`config.mk`:
```
export PLATFORM = ihp-sg13g2
export DESIGN_NAME = flag_handshake_tx
export DESIGN_NICKNAME = d
export VERILOG_FILES = /design/src/rtl/flag_handshake_tx_pkg.sv /design/src/rtl/flag_handshake_tx_sync_bit.sv /design/src/rtl/flag_handshake_tx.sv
export SDC_FILE = /design/constraint.sdc
export NUM_CORES = 1
export LEC_CHECK = 0
export BUFFER_PORTS_ARGS = -buffer_cell sg13g2_buf_4
export CAP_MARGIN = 20
export CORE_AREA = 20 20 83 86
export CTS_CLUSTER_DIAMETER = 120
export DETAILED_ROUTE_END_ITERATION = 7
export DIE_AREA = 0 0 103 106
export PLACE_DENSITY = 0.48
export RECOVER_POWER = 50
export SLEW_MARGIN = 40
export SYNTH_ARGS = -nofsm -noshare
export SYNTH_HDL_FRONTEND = slang
export SYNTH_SLANG_ARGS = --single-unit
```
`constraint.sdc`:
```
create_clock -name clk -period 1.2 [get_ports clk]
set_clock_uncertainty 0.15 [all_clocks]
set_input_delay 0 -clock clk [delete_from_list [all_inputs] [get_ports clk]]
set_output_delay 0 -clock clk [all_outputs]
set_load 0.005 [all_outputs]
```
`src/rtl/flag_handshake_tx_pkg.sv`:
```
// Shared types and constants for the source side of the toggle/ack flag crossing.
package flag_handshake_tx_pkg;

  typedef enum logic {
    IDLE     = 1'b0,
    WAIT_ACK = 1'b1
  } state_t;

  localparam int SYNC_STAGES_MIN = 2;

endpackage

```
`src/rtl/flag_handshake_tx_sync_bit.sv`:
```
// N-stage single-bit synchroniser, async active-low reset to 0.
module sync_bit
  import flag_handshake_tx_pkg::*;
#(
  parameter int N = 2
) (
  input  logic clk,
  input  logic rst_n,
  input  logic i_d,
  output logic o_q
);

  // Shorter chains are not metastability-safe, so clamp to the minimum depth.
  localparam int N_EFF = (N < SYNC_STAGES_MIN) ? SYNC_STAGES_MIN : N;

  logic [N_EFF-1:0] r_chain;

  always_ff @(posedge clk or negedge rst_n) begin
    if (!rst_n) begin
      r_chain <= '0;
    end else begin
      r_chain <= {r_chain[N_EFF-2:0], i_d};
    end
  end

  assign o_q = r_chain[N_EFF-1];

endmodule

```
`src/rtl/flag_handshake_tx.sv`:
```
// Source side of a toggle/ack flag crossing: launches one req toggle per event,
// waits for the echoed ack, and queues events that arrive meanwhile.
module flag_handshake_tx
  import flag_handshake_tx_pkg::*;
#(
  parameter int SYNC_STAGES = 2,
  parameter int CNT_WIDTH   = 4
) (
  input  logic                 clk,
  input  logic                 rst_n,
  input  logic                 flag_in,
  input  logic                 ack_toggle_async,
  input  logic                 overflow_clr,
  output logic                 req_toggle,
  output logic                 busy,
  output logic                 done_pulse,
  output logic [CNT_WIDTH-1:0] pending,
  output logic                 overflow,
  output logic                 sync_err
);

  localparam logic [CNT_WIDTH-1:0] CNT_MAX = '1;

  state_t               r_state;
  state_t               w_state_next;
  logic                 r_req;
  logic                 r_done;
  logic [CNT_WIDTH-1:0] r_pending;
  logic                 r_overflow;

  logic                 w_ack_s;
  logic                 w_match;
  logic                 w_avail;
  logic                 w_launch;
  logic                 w_done_next;
  logic                 w_drop;
  logic [CNT_WIDTH-1:0] w_pending_next;
  logic                 w_overflow_next;

  sync_bit #(
    .N (SYNC_STAGES)
  ) u_ack_sync (
    .clk   (clk),
    .rst_n (rst_n),
    .i_d   (ack_toggle_async),
    .o_q   (w_ack_s)
  );

  assign w_match = (w_ack_s == r_req);
  assign w_avail = (r_pending != '0) | flag_in;

  always_ff @(posedge clk or negedge rst_n) begin
    if (!rst_n) begin
      r_state    <= IDLE;
      r_req      <= 1'b0;
      r_done     <= 1'b0;
      r_pending  <= '0;
      r_overflow <= 1'b0;
    end else begin
      r_state    <= w_state_next;
      r_req      <= r_req ^ w_launch;
      r_done     <= w_done_next;
      r_pending  <= w_pending_next;
      r_overflow <= w_overflow_next;
    end
  end

  always_comb begin
    w_state_next = r_state;
    w_launch     = 1'b0;
    w_done_next  = 1'b0;
    case (r_state)
      IDLE: begin
        if (w_avail && w_match) begin
          w_launch     = 1'b1;
          w_state_next = WAIT_ACK;
        end
      end
      WAIT_ACK: begin
        if (w_match) begin
          w_done_next  = 1'b1;
          w_state_next = IDLE;
        end
      end
      default: w_state_next = IDLE;
    endcase
  end

  // A flag launched in its own cycle never touches the count; a launch without
  // a new flag always has pending != 0 behind it, so no underflow is possible.
  always_comb begin
    w_pending_next = r_pending;
    w_drop         = 1'b0;
    if (flag_in && !w_launch) begin
      if (r_pending == CNT_MAX) begin
        w_drop = 1'b1;
      end else begin
        w_pending_next = r_pending + CNT_WIDTH'(1);
      end
    end else if (!flag_in && w_launch) begin
      w_pending_next = r_pending - CNT_WIDTH'(1);
    end
  end

  assign w_overflow_next = w_drop | (r_overflow & ~overflow_clr);

  assign req_toggle = r_req;
  assign busy       = (r_state == WAIT_ACK);
  assign done_pulse = r_done;
  assign pending    = r_pending;
  assign overflow   = r_overflow;
  assign sync_err   = (r_state == IDLE) && !w_match;

endmodule

```
==> metrics.cfg, run 1 <==
[layout]
postLayoutCellArea_mm2=0.00130
drive_gt1_share_pct=12.6
utilization_pct=34.5
nets=94
n_antenna_cell=0
area_growth_pct=36.8

[synthesis]
seq_area_frac_synth_pct=51.5
ys_seq_elements=10
synthFlopType=dfrbpq_1
yosysWarnings=1
syn_nets=62
ys_types=20
synth_xor_area_share_pct=4.58
synth_top_area_cell=dfrbpq_1
ys_top_cells_by_count=dfrbpq_1, nand2_1, nand3_1, nor2_1, o21ai_1
yosysTopAreaCellShare_pct=51.5
synth_simple_gate_area_share_pct=21.2
yosys-top-cells-area=dfrbpq_1, nand3_1, o21ai_1
yosysMostFrequentCell=dfrbpq_1
synthMuxAreaShare_pct=1.91
avgSynthCellArea_um2=16.7
synthCells=57
synth_comb_area_leader=simple AND/OR/NAND/NOR gates
synth_compound_area_share_pct=17.7
synth_area_um2=951

[drt]
first_iter_violations=52
wl_um=1910
wl_metal2_um=924
vias_per_cell=5.92
wl_metal3_um=971
dr_wl_metal4_um=17
vias=515
detail-route-antenna-nets=0
drc=0
dr.pass1.iters=4
wl_per_cell_um=22.0

[cts]
cts.sinks=10
cts_root_buf=buf_2
cts-buffers-inserted=3
cts_htree_levels=1
clk_path_buf_depth=2
clkTransAtPathRegs_ns=0.06
cts_tree=done
worst_skew_pair.late_latency_ns=0.16

[worst_setup_path]
crit_slowest_cell=dfrbpq_2
cp_num_buf_inv=1
slowest_delay_ns=0.22
cp-start-kind=flop
crit_chain=xor2_1, nor4_1, buf_1, a21o_1, a221oi_1
cp.arrival_ns=0.95
crit_family=compound AO/OA/AOI/OAI gates
worst-path-max-fanout=4
end_kind=flop
worst-setup-path-type=flop to flop
cp.required_ns=1.07

[power_and_ir_drop]
irDropWorstVdd_mv=8.23
power.density_mw_per_mm2=953
power_leakage_nw=161

[floorplan]
io_pins=14
rows=16
die_w_um=103
dieArea_mm2=0.0109
start_util_pct=25.2
coreArea_mm2=0.00377
nWellTaps=0
die_h_um=106

[sta]
setup_tns_ns=0
drv_fanout=0
relSlewSlack_pct=91.9
period_needed_ns=1.08
fin_ws_ns=0.120
worst_pin_slew_ns=0.202
finalCritPeriodShare_pct=90.0
setup_viol=0
final_hold_viol_count=0
slew_violations=0
fmax_mhz=926
rsz0062_at_grt=no

[placed_design]
dpl.hpwl_um=1490
port_buffers=13
place.gp.congestion=0.491
pre_cts_ws_ns=0.0459
place_area_mm2=0.00118

[job]
max_cap_viol_count=0

[global_route]
grt_max_degree=9
grt_pass1_vias=531
grt_usage_pct=2.66
overflow=0
grt_pass1_wl_um=3180
antenna_found_initial=0

[outcome]
status=completed

[hold_path]
hp-class=flop to flop

-- final timing paths --
| check | startpoint | to | slack (ns) | depth (start not counted) |
|---|---|---|---|---|
| min in group asynchronous | rst_n | pending[0]$_DFFE_PN0P_ | 0.28 | 2 |
| max | req_toggle$_DFF_PN0_ | pending[1]$_DFFE_PN0P_ | 0.12 | 5 |
| min reg2reg | u_ack_sync.r_chain[0]$_DFF_PN0_ | u_ack_sync.r_chain[1]$_DFF_PN0_ | 0.05 | 0 |
| max reg2reg | req_toggle$_DFF_PN0_ | pending[1]$_DFFE_PN0P_ | 0.12 | 5 |
| min | u_ack_sync.r_chain[0]$_DFF_PN0_ | u_ack_sync.r_chain[1]$_DFF_PN0_ | 0.05 | 0 |
| max in group asynchronous | rst_n | req_toggle$_DFF_PN0_ | 0.35 | 3 |
-- metal layers --
| metal | global-route usage (%) | vias up | part of all wire [%] |
|---|---|---|---|
| Metal4 | 0 | 0 | 0.89 |
| Metal2 | 6.21 | 234 | 48 |
| Metal5 | 0 | - | 0 |
| Metal3 | 4.64 | 6 | 51 |
| Metal1 | - | 275 | - |
-- per-stage QoR --
stage	instances	hold WS, ns	power (mW)
floorplan	57	-0.118	0.883
global placement	76	-0.0582	1.11
detailed placement	76	-0.0576	1.11
CTS	83	0.0543	1.23
global route	87	0.0604	1.32
finish	87	0.0511	1.24
-- cell families (layout without fill, tap and decap cells) --
kind of cell,Yosys count,count (layout)
simple gates,23,23
compound gates,15,15
flops,10,10
buf+inv,5,35
xor+xnor,3,3
mux,1,1
-- repair_timing --
| action | in CTS | in global routing |
|---|---|---|
| hold buffers | 4 | 0 |
| endpoints found under the hold margin | 8 | 0 |
| endpoints found under the setup margin | 0 | 3 |
| resized for setup | 0 | 1 |
| setup buffers | 0 | 4 |
-- placed cells by master (no fill, tap or decap), types with 2 or more instances in the layout --
master | Yosys | layout
nor2_1 | 5 | 5
o21ai_1 | 5 | 5
buf_1 | 1 | 11
a21o_1 | 3 | 3
dlygate4sd2_1 | 0 | 7
nand2_1 | 5 | 5
a21oi_1 | 3 | 3
nand3_1 | 5 | 5
a221oi_1 | 3 | 3
xnor2_1 | 2 | 2
buf_2 | 0 | 4
buf_4 | 0 | 5
dlygate4sd3_1 | 0 | 4
inv_1 | 4 | 4
nand4_1 | 2 | 2
nor3_1 | 2 | 2
dfrbpq_1 | 10 | 9
-- cell type report --
cell class                 count  area, um2
fill                         247       2470
sequential                    10        492
multi-input combinational     42        432
timing repair buffer          28        328
clock buffer                   3       27.2
inverter                       4       21.8
-- report_power, final --
part / internal (mW) / total (mW) / switching [mW]
clock network: 0.0497 / 0.116 / 0.0659
logic: 0.246 / 0.470 / 0.224
registers: 0.582 / 0.653 / 0.0719
total: 0.877 / 1.24 / 0.362
-- flip-flops by register name (all words and copies together) (netlist names) --
signal,cells
done_pulse,1
pending,4
busy,1
u_ack_sync.r_chain,2
overflow,1
req_toggle,1
Power figures use the tool's default switching activity.
==> inputs of run 2 (changes only) <==
- PLACE_DENSITY: 0.48 -> default
- PLACE_DENSITY_LB_ADDON: default -> 0.05
- SLEW_MARGIN: 40 -> default
==> metrics.cfg, run 2 (same netlist as run 1, synthesis figures left out) <==
[layout]
nets=93  ; -1.1%
utilization_pct=34.2  ; -0.24 points
largest_reg_flops=4  ; unchanged
final_cell_mix=dfrbpq_1, buf_1, buf_4
fillers=256  ; +3.6%
n_antenna_cell=0  ; unchanged
area_growth_pct=35.9
drive_gt1_share_pct=14.0  ; +1.3 points

[hold_path]
holdPathStages=0  ; unchanged
min_from=u_ack_sync.r_chain[0]$_DFF_PN0_
hp-class=flop to flop
holdPathEnd=u_ack_sync.r_chain[1]$_DFF_PN0_

[global_route]
grt_max_degree=9  ; unchanged
antenna_found_initial=0  ; unchanged
grt_usage_pct=2.83  ; +0.17 points
grt_pass1_wl_um=3290  ; +3.6%
overflow=0  ; unchanged
grt_pass1_vias=536  ; +0.94%

[cts]
cts-buffers-inserted=3  ; unchanged
cts_resized=0  ; unchanged
cts_htree_levels=1  ; unchanged
clk_path_buf_depth=2  ; unchanged
cts.sinks=10  ; unchanged
cts_root_buf=buf_2
clkTransAtPathRegs_ns=0.06  ; about the same
worst_skew_pair.late_latency_ns=0.16  ; about the same
cts_tree=done

[floorplan]
coreArea_mm2=0.00377  ; unchanged
die_w_um=103  ; unchanged
nWellTaps=0  ; unchanged
io_pins=14  ; unchanged
dieArea_mm2=0.0109  ; unchanged
die_h_um=106  ; unchanged
start_util_pct=25.2  ; unchanged
rows=16  ; unchanged

[sta]
setup_viol=0  ; unchanged
setup_tns_ns=0  ; unchanged
slew_violations=0  ; unchanged
fmax_mhz=918  ; -0.90%
relSlewSlack_pct=92.5  ; +0.58 points
rsz0062_at_grt=no
finalCritPeriodShare_pct=90.8  ; +0.81 points
drv_fanout=0  ; unchanged
period_needed_ns=1.09  ; +0.00975 ns
final_hold_viol_count=0  ; unchanged
worst_hold_slack_ns=0.0552  ; +0.00411 ns
worst_pin_slew_ns=0.188  ; -0.0146 ns

[worst_setup_path]
r2r-start=req_toggle$_DFF_PN0_
crit_chain=xor2_1, nor4_1, buf_1, a21o_1, a221oi_1
cp.required_ns=1.08  ; about the same
cp_num_buf_inv=1  ; unchanged
worst-setup-path-type=flop to flop
end_kind=flop
slowest_delay_ns=0.22  ; about the same
ff2ff_setup_slack_ns=0.11  ; about the same
crit_family=compound AO/OA/AOI/OAI gates
crit_slowest_cell=dfrbpq_1
cp-start-kind=flop
worstReg2RegEnd=pending[1]$_DFFE_PN0P_
reg2reg_depth=5  ; unchanged
cp.arrival_ns=0.97  ; +0.02 ns
worst-path-max-fanout=4  ; unchanged

[drt]
detail-route-antenna-nets=0  ; unchanged
drc=0  ; unchanged
first_iter_violations=43  ; -17%
vias=497  ; -3.5%
vias_per_cell=5.78  ; -2.4%
wl_per_cell_um=22.9  ; +4.3%
dr.pass1.iters=4  ; unchanged
wl_um=1970  ; +3.1%

[placed_design]
port_buffers=13  ; unchanged
place.gp.congestion=0.479  ; -2.6%
dpl.hpwl_um=1570  ; +5.6%

[power_and_ir_drop]
irDropWorstVdd_mv=11.8  ; +44%
power_leakage_nw=160  ; -0.38%
power.density_mw_per_mm2=957  ; +0.40%

[outcome]
status=completed

[job]
max_cap_viol_count=0  ; unchanged

==> run 2: cell count changes in the layout (fill, tap and decap cells not counted), sizes merged <==
cell and delta:
dlygate4sd2 -2, buf +1
==> run 2: timing repair <==
| item | CTS | global route |
|---|---|---|
| setup buffers | 0 | 2 |
| setup endpoints to repair | 0 | 2 |
| hold buffers | 4 | 0 |
| endpoints found under the hold margin | 8 | 0 |
==> run 2: worst register-to-register path: stages, from the launching register on <==
cell      delay (ns)
dfrbpq_1        0.22
xor2_1          0.16
nor4_1          0.06
buf_1           0.11
a21o_1          0.12
a221oi_1        0.13
==> run 2: layer usage <==
layer,global-route usage [%],vias up,routed length (um),share of wire [%]
Metal3,4.67,7,946,48
Metal5,0,-,0,0
Metal4,0,0,57,2.9
Metal2,6.99,216,967,49
Metal1,-,274,-,-
==> run 2: power breakdown <==
group	internal, mW	switching [mW]
clock network	0.0499	0.0732
registers	0.578	0.0653
logic	0.246	0.224
==> run 2: per-stage QoR <==
stage / setup WS [ns] / instance area (um2) / power [mW] / cells
after global placement: 0.113 / 1190 / 1.12 / 77
after floorplan: 0.0785 / 951 / 0.883 / 57
final: 0.110 / 1290 / 1.24 / 86
after global routing: 0.0125 / 1290 / 1.33 / 86
after detailed placement: 0.0976 / 1190 / 1.12 / 77
after CTS: 0.0815 / 1280 / 1.25 / 84
==> run 2: how the worst max path moves through the flow <==
stage | from | end | slack (ns) | cells past startpoint
floorplan | req_toggle$_DFF_PN0_ | pending[1]$_DFFE_PN0P_ | 0.08 | 4
global placement | u_ack_sync.r_chain[1]$_DFF_PN0_ | pending[1]$_DFFE_PN0P_ | 0.11 | 4
detailed placement | req_toggle$_DFF_PN0_ | pending[1]$_DFFE_PN0P_ | 0.1 | 4
CTS | req_toggle$_DFF_PN0_ | pending[1]$_DFFE_PN0P_ | 0.08 | 4
global route | req_toggle$_DFF_PN0_ | pending[2]$_DFFE_PN0P_ | 0.01 | 4
finish | req_toggle$_DFF_PN0_ | pending[1]$_DFFE_PN0P_ | 0.11 | 5
==> run 2: final cells by class <==
type	instances	area [um2]	share of cell area (%)
multi-input combinational	42	432	33.4
timing repair buffer	27	321	24.9
sequential	10	490	37.9
inverter	4	21.8	1.69
clock buffer	3	27.2	2.11
